$ cat config.mk
export PLATFORM = asap7
export DESIGN_NAME = instr_sequencer
export DESIGN_NICKNAME = d
export VERILOG_FILES = /design/src/rtl/instr_sequencer.sv
export SDC_FILE = /design/constraint.sdc
export NUM_CORES = 1
export LEC_CHECK = 0
export BUFFER_PORTS_ARGS = -buffer_cell BUFx2_ASAP7_75t_R
export CAP_MARGIN = 20
export CORE_UTILIZATION = 39
export CORNER = TC
export CTS_CLUSTER_DIAMETER = 8
export CTS_CLUSTER_SIZE = 30
export DETAILED_ROUTE_END_ITERATION = 7
export PLACE_DENSITY = 0.72
export SETUP_SLACK_MARGIN = 30.0
export SYNTH_ARGS = -nofsm -noshare
export SYNTH_HDL_FRONTEND = slang
export SYNTH_SLANG_ARGS = --single-unit
$ cat constraint.sdc
# times in ps, capacitances in fF
create_clock -name clk -period 470 [get_ports clk]
set_clock_uncertainty 20 [all_clocks]
set_input_delay 117.5 -clock clk [delete_from_list [all_inputs] [get_ports clk]]
set_output_delay 117.5 -clock clk [all_outputs]
set_load 1 [all_outputs]
$ cat src/rtl/instr_sequencer.sv
// rtl/instr_sequencer.sv - multi-cycle instruction sequencer with fetch/decode/exec/mem/wb control
module instr_sequencer (
    input  logic        clk,
    input  logic        rst_n,
    input  logic        start,
    input  logic [8:0]  instr,
    input  logic        alu_zero,
    input  logic        mem_ack,
    output logic [8:0]  ir,
    output logic [1:0]  op2_sel,
    output logic        reg_we,
    output logic        wb_sel,
    output logic        mem_req,
    output logic        mem_we,
    output logic        pc_inc,
    output logic        pc_branch,
    output logic        busy,
    output logic        done,
    output logic [15:0] retired
);

    typedef enum logic [2:0] {
        S_IDLE,
        S_FETCH,
        S_DECODE,
        S_EXEC,
        S_MEM,
        S_WB,
        S_HALT
    } state_t;

    state_t state;
    state_t state_nx;

    logic       is_sys;
    logic       is_ld;
    logic       is_st;
    logic       is_brz;
    logic       is_halt;
    logic [1:0] op2_dec;
    logic       clear_ret;
    logic       halt_enter;

    // Instruction class decode from the latched word; system sub-ops live in ir[5:3].
    assign is_sys  = (ir[8:6] == 3'b111);
    assign is_ld   = is_sys && (ir[5:3] == 3'b000);
    assign is_st   = is_sys && (ir[5:3] == 3'b001);
    assign is_brz  = is_sys && (ir[5:3] == 3'b010);
    assign is_halt = is_sys && (ir[5:3] == 3'b111);

    // Operand-2 source per class; the system class never uses operand 2.
    always_comb begin
        op2_dec = 2'b00;
        if (!ir[8]) begin
            op2_dec = 2'b11;
        end else begin
            case (ir[7:6])
                2'b00:   op2_dec = 2'b00;
                2'b01:   op2_dec = 2'b10;
                2'b10:   op2_dec = 2'b01;
                default: op2_dec = 2'b00;
            endcase
        end
    end

    // State register; reset forces IDLE so every strobe drops immediately.
    always_ff @(posedge clk or negedge rst_n) begin
        if (!rst_n) begin
            state <= S_IDLE;
        end else begin
            state <= state_nx;
        end
    end

    // Next-state and output decode; only alu_zero (EXEC) and mem_ack (MEM) reach outputs directly.
    always_comb begin
        state_nx   = state;
        op2_sel    = 2'b00;
        reg_we     = 1'b0;
        wb_sel     = 1'b0;
        mem_req    = 1'b0;
        mem_we     = 1'b0;
        pc_inc     = 1'b0;
        pc_branch  = 1'b0;
        busy       = 1'b0;
        done       = 1'b0;
        clear_ret  = 1'b0;
        halt_enter = 1'b0;
        case (state)
            S_IDLE: begin
                if (start) begin
                    state_nx  = S_FETCH;
                    clear_ret = 1'b1;
                end
            end
            S_FETCH: begin
                busy     = 1'b1;
                state_nx = S_DECODE;
            end
            S_DECODE: begin
                busy     = 1'b1;
                op2_sel  = op2_dec;
                state_nx = S_EXEC;
            end
            S_EXEC: begin
                busy    = 1'b1;
                op2_sel = op2_dec;
                if (!is_sys) begin
                    state_nx = S_WB;
                end else if (is_ld || is_st) begin
                    state_nx = S_MEM;
                end else if (is_halt) begin
                    state_nx   = S_HALT;
                    halt_enter = 1'b1;
                end else begin
                    state_nx = S_FETCH;
                    if (is_brz && alu_zero) begin
                        pc_branch = 1'b1;
                    end else begin
                        pc_inc = 1'b1;
                    end
                end
            end
            S_MEM: begin
                busy    = 1'b1;
                mem_req = 1'b1;
                mem_we  = is_st;
                if (mem_ack) begin
                    if (is_st) begin
                        state_nx = S_FETCH;
                        pc_inc   = 1'b1;
                    end else begin
                        state_nx = S_WB;
                    end
                end
            end
            S_WB: begin
                busy     = 1'b1;
                op2_sel  = op2_dec;
                reg_we   = 1'b1;
                wb_sel   = is_ld;
                pc_inc   = 1'b1;
                state_nx = S_FETCH;
            end
            S_HALT: begin
                done = 1'b1;
                if (start) begin
                    state_nx  = S_FETCH;
                    clear_ret = 1'b1;
                end
            end
            default: begin
                state_nx = S_IDLE;
            end
        endcase
    end

    // Instruction register loads only at the end of FETCH.
    always_ff @(posedge clk or negedge rst_n) begin
        if (!rst_n) begin
            ir <= 9'h000;
        end else if (state == S_FETCH) begin
            ir <= instr;
        end
    end

    // Retired counter: one per PC advance and one for the halting instruction, wrapping at 16 bits.
    always_ff @(posedge clk or negedge rst_n) begin
        if (!rst_n) begin
            retired <= 16'h0000;
        end else if (clear_ret) begin
            retired <= 16'h0000;
        end else if (pc_inc || pc_branch || halt_enter) begin
            retired <= retired + 16'h0001;
        end
    end

endmodule

======== Word level (Yosys, flattened, before mapping) ========
Index checks and enable logic that the tools add are counted.
cells by class
  add/subtract/negate cells ............... 1
  equal/unequal tests ..................... 14
  muxes and demuxes ....................... 36
  reduce and logical (&&, ||, !) cells .... 15
operators with widths
  operator                                                                  number
  16-bit two-way mux                                                        2
  1-bit two-way mux                                                         23
  3-bit two-way mux                                                         6
  3-bit one-hot mux with 6 select lines                                     1
  16-bit by 1-bit adder with 16-bit output (second input constant)          1
  3-bit equality test (second input constant)                               5
  3-bit by 2-bit equality test with 1-bit output (second input constant)    3
  3-bit by 1-bit equality test with 1-bit output (second input constant)    2
  3-bit logical NOT                                                         2
  1-bit logical AND                                                         5
  5-bit OR reduction                                                        1
  2-bit two-way mux                                                         2
  2-bit one-hot mux with 2 select lines                                     1
  1-bit logical OR                                                          3
  1-bit one-hot mux with 3 select lines                                     1
  3-bit OR reduction                                                        1
  2-bit by 1-bit equality test with 1-bit output (second input constant)    1
  2-bit equality test (second input constant)                               1
  2-bit by 1-bit inequality test with 1-bit output (second input constant)  1
  2-bit inequality test (second input constant)                             1
  2-bit AND reduction                                                       1
  2-bit nonzero test                                                        1
  2-bit OR reduction                                                        1
storage, ports and cells
  flip-flop bits (word level) ............. 28
  input port bits ......................... 14
  output and inout bits ................... 35
  logic and storage cells ................. 69

======== Longest topological paths before layout ========
Gate-level depths: netlist of the first run.
  depth in word-level cells ............... 12
  mapped depth ............................ 8
  gate-level depth less buffers ........... 6

======== Worst setup path after synthesis of the first run ========
Ideal clock, no wire load.
  path kind ............................... register -> output
  start point ............................. reg state[2]
  end point ............................... out wb_sel
  data arrival time ....................... 201.8 ps
  required time ........................... 332.5 ps
  path slack .............................. 130.7 ps
  stages on the path, launching flop included .. 5
  buffers on the path ..................... 1
  path through ............................ DFFASRHQNx1 -> BUFx2 -> OR3x1 -> INVx1 -> AND5x1
on the way
  word-level cells in the longest chain between the ends .. 2
RTL lines
  item                    line  text
  start, declared         32    state_t state;
  start signal, assigned  71    state <= state_nx;
  3-bit equality test     89    case (state)
  1-bit two-way mux       89
  end, declared           12    output logic wb_sel,
No other way between the ends.

======== Final worst setup path of the first run ========
  start point ............................. reg state[0]
  end point ............................... out wb_sel
Same word-level chain as after synthesis.

==> results of run 1 <==
cells by family after synthesis:
group / Yosys count / share of synthesized area, %
compound gates: 52 / 19.91
simple gates: 72 / 25.89
xor+xnor: 6 / 3.747
flops: 28 / 40.72
other cells: 1 / 0.1678
buf+inv: 43 / 9.564
routing by layer:
metal / part of all wire [%] / up-vias
M7: 0 / -
M6: 0 / 0
M5: 2.8 / 0
M4: 11 / 15
M3: 45 / 78
M2: 41 / 1103
M1: - / 784
power breakdown:
group          switching, mW  internal, mW  leakage, nW
Clock                 0.0220       0.00762        0.281
Sequential            0.0385        0.0955         4.50
Combinational         0.0964        0.0955         18.1
Total                  0.157         0.199         22.9
sequential cells by signal (all words and copies together) (netlist names):
name and cells:
ir 9, state 3, retired 16
synth_stat cells, types with 2 or more instances:
cell and instances:
OR2x2 4, XNOR2x2 4, OR3x1 11, OR4x1 9, OA21x2 4, AOI22x1 2
AO21x1 30, INVx2 4, OAI21x1 9, AND2x2 11, AND3x1 5, OA211x2 6
AND5x1 2, BUFx3 3, DFFASRHQNx1 28, NOR2x1 12, AND4x1 2, NAND2x1 12
INVx1 28, NOR3x1 2, BUFx2 7
repair_timing:
action	CTS	global route
setup buffers	2	0
hold buffers	0	0
endpoints found under the setup margin	2	0
area by class of cell:
cell class | count | share of cell area, %
well taps | 58 | 5.292
flip-flops and latches | 28 | 33.21
multi-input cells | 130 | 40.42
tie cells | 28 | 3.832
clock buffers | 3 | 0.6843
inverters | 32 | 4.562
repair buffers | 51 | 11.77
clock inverters | 1 | 0.2281
stage by stage:
step | std cells | utilization (%) | hold slack (ps)
CTS | 331 | 50.39 | 48.74
finish | 331 | 50.39 | 48.22
global route | 331 | 50.39 | 51.62
global placement | 325 | 49.66 | 49.96
floorplan | 229 | - | 47.39
detailed placement | 325 | 49.66 | 51.28
how the worst min path moves through the flow:
stage	start	endpoint	slack, ps
finish	retired[15]$_DFFE_PN0P_	retired[15]$_DFFE_PN0P_	48
global placement	retired[0]$_DFFE_PN0P_	retired[0]$_DFFE_PN0P_	50
global route	instr[5]	ir[5]$_DFFE_PN0P_	52
floorplan	retired[15]$_DFFE_PN0P_	retired[15]$_DFFE_PN0P_	47
detailed placement	retired[15]$_DFFE_PN0P_	retired[15]$_DFFE_PN0P_	51
CTS	retired[15]$_DFFE_PN0P_	retired[15]$_DFFE_PN0P_	49
worst register-to-register path: cells and delay by family (launching register included):
| kind | cells | stage delay, ps |
|---|---|---|
| simple gates | 5 | 228 |
| flops | 1 | 90 |
==> qor.yml, run 1 <==
worst_hold_path:
  hold_path_class: "reg -> reg"
  min_path_cells: 2
synthesis:
  synth.distinct_cells: 28
  synth.yosys.seq_area_share_pct: 40.72
  avgSynthCellArea_um2: 0.1291
  synthArstFlopShare_pct: 100.0
  syn-cell-area_um2: 26.07
  syn_inst: 202
  yosys-top-cells-area: "DFFASRHQNx1 41%, AO21x1 10%, INVx1 4.7%"
  synth_top_area_share_pct: 40.72
  ys_warn_count: 1
  yosysTopAreaCell: "DFFASRHQNx1"
  synth_seq_cells: 28
  ys.flop_type: "DFFASRHQNx1"
sta:
  period_needed_ps: 426.7
  slew_violations: 0
  worstMarginPinSlew_ps: 159.4
  layout_setup_ws_ps: 43.29
  fmax_ghz: 2.344
  finalSetupTns_ps: 0
  rsz0062_at_grt: "false"
  relSlewSlack_pct: 50.19
  final-hold-violation-count: 0
  fin_crit_sh_pct: 90.79
  finalSetupViolCount: 0
setup_path:
  reg2reg_from: "retired[0]$_DFFE_PN0P_"
  critPathMaxFanout: 10
  worst-path-buf-inv: 2
  cpLargestDelayFamily: "flip-flops"
  cp_slowest_cell: "DFFASRHQNx1"
  r2r_cells: 5
  worst-path-stages: 4
  end_kind: "primary output"
  crit_path_start_kind: "register"
  critical_path_class: "reg -> out"
  crit_end: "wb_sel"
  critPathMaxStageDelay_ps: 100
  path_cells: "OR3x1 > INVx1 > AND5x1 > BUFx2"
  cp_data_required_time_ps: 333
  r2r_slack_ps: 116
  crit_path_start: "state[0]$_DFFE_PN0P_"
  arrival_ps: 289
  reg2reg_to: "retired[15]$_DFFE_PN0P_"
grt:
  gr-usage-m2_pct: 13.96
  grt_max_degree: 29
  first_global_vias: 1877
  m4_usage_pct: 3.465
  grt_util_all_layers_pct: 6.179
  grt.overflow.total: 0
  grt.busiest_layer: "M2"
  grt_use_m3_pct: 11.42
  grt_first_pass_wirelength_um: 832
detailed_routing:
  wl_m4_um: 53
  viasPerCell: 5.982
  first_pass_iters: 2
  wl_m2_um: 205
  drt_iter0_markers: 54
  drcViolationCount: 0
  ant_nets: 0
  wl_um: 504
  num_vias: 1980
  wl_per_cell_um: 1.523
  routed-wl-m3_um: 229
job:
  maxCapViolations: 0
die:
  dieArea_um2: 103.5
  start_util_pct: 41.10
  core_um2: 63.42
  io_pins: 49
  die_h_um: 10.18
  rows: 29
  fp.dieW_um: 10.18
place:
  place.port_buffers: 48
  pre_cts_ws_ps: 90.27
  place.gp.congestion: 0.5531
  place_area_um2: 31.49
  dp.final_hpwl_um: 375.9
layout:
  multi_input_area_um2: 12.92
  final_area_um2: 31.96
  final_common_cell: "BUFx2"
  fillers: 381
  layout_common_cells: "51 x BUFx2, 30 x AO21x1, 28 x INVx1, 28 x DFFASRHQNx1, 28 x TIEHIx1"
  layout-drive-gt1-share_pct: 32.97
  area_growth_pct: 22.60
  n_antenna_cell: 0
  regArea_um2: 10.61
  nets: 288
clock_tree:
  clkLatencyLatePin_ps: 54
  cts_resized: 0
  cts_tree: "done"
  clkTransAtPathRegs_ps: 48
  ctsLongestPathBuffers: 2
  cts.sinks: 28
  cts_inserted_buffers: 3
  htree_num_levels: 1
  clockRootBuffer: "BUFx2"
power_and_ir_drop:
  cellPowerDensity_nw_per_um2: 11120
  finalPower_mw: 0.3555
  ir_worst_vdd_mv: 2.457
  cellLeakagePower_nw: 22.87
run_status:
  status: "completed"
No activity file was read; power rests on OpenSTA's default activity.
==> inputs of run 2 (changes only) <==
--- a/config.mk
+++ b/config.mk
@@ -5,7 +5,7 @@
 export SDC_FILE = /design/constraint.sdc
 export NUM_CORES = 1
 export LEC_CHECK = 0
-export BUFFER_PORTS_ARGS = -buffer_cell BUFx2_ASAP7_75t_R
+export BUFFER_PORTS_ARGS = -buffer_cell BUFx4_ASAP7_75t_R
 export CAP_MARGIN = 20
 export CORE_UTILIZATION = 39
 export CORNER = TC
==> run 2 against run 1 <==
  * Combinational power increased by 14%
  * Clock power about the same
  * Flip-flop and latch count stayed put
  * Largest cell class unchanged
  * Final area increased by 5.2%
  * Final cell count grew 0.91%
  * Critical path type unchanged
==> qor.yml, run 2 (same netlist as run 1, synthesis figures left out) <==
run_status:
  status: "completed"  # unchanged
sta:
  worstMarginPinSlew_ps: 160.2  # was 159.4 ps
  rsz0062_at_grt: "false"  # unchanged
  fin_crit_sh_pct: 90.58  # was 90.79%
  slew_violations: 0  # unchanged
  final-hold-violation-count: 0  # unchanged
  relSlewSlack_pct: 49.95  # was 50.19%
  finalSetupViolCount: 0  # unchanged
  finalSetupTns_ps: 0  # unchanged
  layout_setup_ws_ps: 44.26  # was 43.29 ps
  period_needed_ps: 425.7  # was 426.7 ps
  fmax_ghz: 2.349  # was 2.344 GHz
die:
  rows: 29  # unchanged
  fp.dieW_um: 10.18  # unchanged
  die_h_um: 10.18  # unchanged
  start_util_pct: 41.10  # unchanged
  io_pins: 49  # unchanged
  dieArea_um2: 103.5  # unchanged
  core_um2: 63.42  # unchanged
detailed_routing:
  first_pass_iters: 3  # was 2
  wl_per_cell_um: 1.455  # was 1.523 µm
  viasPerCell: 5.898  # was 5.982
  ant_nets: 0  # unchanged
  drt_iter0_markers: 51  # was 54
  num_vias: 1970  # was 1,980
  wl_um: 486  # was 504 µm
  drcViolationCount: 0  # unchanged
place:
  dp.final_hpwl_um: 366.7  # was 375.9 µm
  pre_cts_ws_ps: 79.75  # was 90.27 ps
  place.port_buffers: 48  # unchanged
  place_area_um2: 32.89  # was 31.49 µm²
  place.gp.congestion: 0.5384  # was 0.5531
clock_tree:
  cts_inserted_buffers: 3  # unchanged
  clockRootBuffer: "BUFx2"  # unchanged
  htree_num_levels: 1  # unchanged
  cts_tree: "done"  # unchanged
  ctsLongestPathBuffers: 2  # unchanged
  clkLatencyLatePin_ps: 54  # about the same
  cts.sinks: 28  # unchanged
  clkTransAtPathRegs_ps: 51  # was 48 ps
layout:
  largest_reg_flops: 16  # unchanged
  fillers: 354  # was 381
  n_antenna_cell: 0  # unchanged
  regArea_um2: 10.61  # unchanged
  multi_input_area_um2: 12.92  # unchanged
  utilization_pct: 53.01  # was 50.39%
  top_register: "retired"  # unchanged
  layout-drive-gt1-share_pct: 33.70  # was 32.97%
  nets: 291  # was 288
  area_growth_pct: 28.97  # was 22.60%
  top_regs: "retired: 16 flops, ir: 9 flops, state: 3 flops"  # unchanged
  layout_common_cells: "48 x BUFx4, 30 x AO21x1, 28 x INVx1, 28 x DFFASRHQNx1, 28 x TIEHIx1"  # was 51 x BUFx2, 30 x AO21x1, 28 x INVx1, 28 x DFFASRHQNx1, 28 x TIEHIx1
  final_common_cell: "BUFx4"  # was BUFx2
  final_area_um2: 33.62  # was 31.96 µm²
setup_path:
  critical_path_class: "reg -> out"  # unchanged
  critPathMaxFanout: 5  # was 10
  path_cells: "NOR3x1 > AND4x1 > AND2x2 > OR3x1 > BUFx4"  # was OR3x1 > INVx1 > AND5x1 > BUFx2
  arrival_ps: 288  # was 289 ps
  end_kind: "primary output"  # unchanged
  cp_slowest_cell: "DFFASRHQNx1"  # unchanged
  crit_path_start_kind: "register"  # unchanged
  cp_data_required_time_ps: 333  # about the same
  critPathMaxStageDelay_ps: 85  # was 100 ps
grt:
  grt.overflow.total: 0  # unchanged
  grt_first_pass_wirelength_um: 821  # was 832 µm
  first_global_vias: 1867  # was 1,877
  grt_max_degree: 29  # unchanged
  grt_util_all_layers_pct: 6.078  # was 6.179%
job:
  maxCapViolations: 0  # unchanged
power_and_ir_drop:
  ir_worst_vdd_mv: 2.764  # was 2.457 mV
  cellLeakagePower_nw: 26.40  # was 22.87 nW
  cellPowerDensity_nw_per_um2: 11270  # was 11,120 nW/µm²
worst_hold_path:
  hold_path_class: "in -> async"  # was reg -> reg
[run 2: final cells by class]
| type | count | area share, % |
|---|---|---|
| multi-input combinational | 130 | 38.42 |
| sequential | 28 | 31.57 |
| timing repair buffer | 54 | 16.13 |
| tap | 58 | 5.030 |
| inverter | 32 | 4.337 |
| tie | 28 | 3.643 |
| clock buffer | 3 | 0.6505 |
| clock inverter | 1 | 0.2168 |
[run 2: power by group]
| part | internal, mW | switching (mW) |
|---|---|---|
| Clock | 0.00762 | 0.0222 |
| Sequential | 0.0955 | 0.0344 |
| Combinational | 0.119 | 0.100 |
[run 2: routing by layer]
metal  track usage (%)  vias up  wire [µm]
M4               3.263       17         59
M1                   -      790          -
M6                   0        0          0
M7                   0        -          0
M5               1.721        0         12
M2               13.68     1061        192
M3               11.27      102        221
[run 2: final timing paths]
| check | start | to | slack, ps | cells after the start |
|---|---|---|---|---|
| setup / recovery | ir[7]$_DFFE_PN0P_ | pc_inc | 44 | 5 |
| hold / removal | rst_n | retired[2]$_DFFE_PN0P_ | 46 | 1 |
| setup reg to reg | retired[0]$_DFFE_PN0P_ | retired[15]$_DFFE_PN0P_ | 117 | 5 |
| hold reg to reg | retired[15]$_DFFE_PN0P_ | retired[15]$_DFFE_PN0P_ | 48 | 2 |
| max in group asynchronous | rst_n | ir[8]$_DFFE_PN0P_ | 357 | 1 |
| min in group clk | retired[15]$_DFFE_PN0P_ | retired[15]$_DFFE_PN0P_ | 48 | 2 |
[run 2: critical path, delay by kind of cell (launching register included)]
family / cells / cell delay (ps)
buffers and inverters: 1 / 27
and+or+nand+nor: 4 / 123
DFF: 1 / 85
[run 2: timing repair]
action                                 in CTS  in global routing
endpoints found under the hold margin       0                  0
hold buffers                                0                  0
setup endpoints to repair                   2                  2
pin swaps                                   0                  0
setup buffers                               2                  3
gates resized for setup                     0                  0
[run 2: stage by stage]
stage,power (mW),instances,hold slack (ps)
global route,0.3958,334,45.52
finish,0.3788,334,45.55
global placement,0.3431,325,50.07
floorplan,0.2892,229,47.39
detailed placement,0.3438,325,50.58
CTS,0.3757,331,46.39
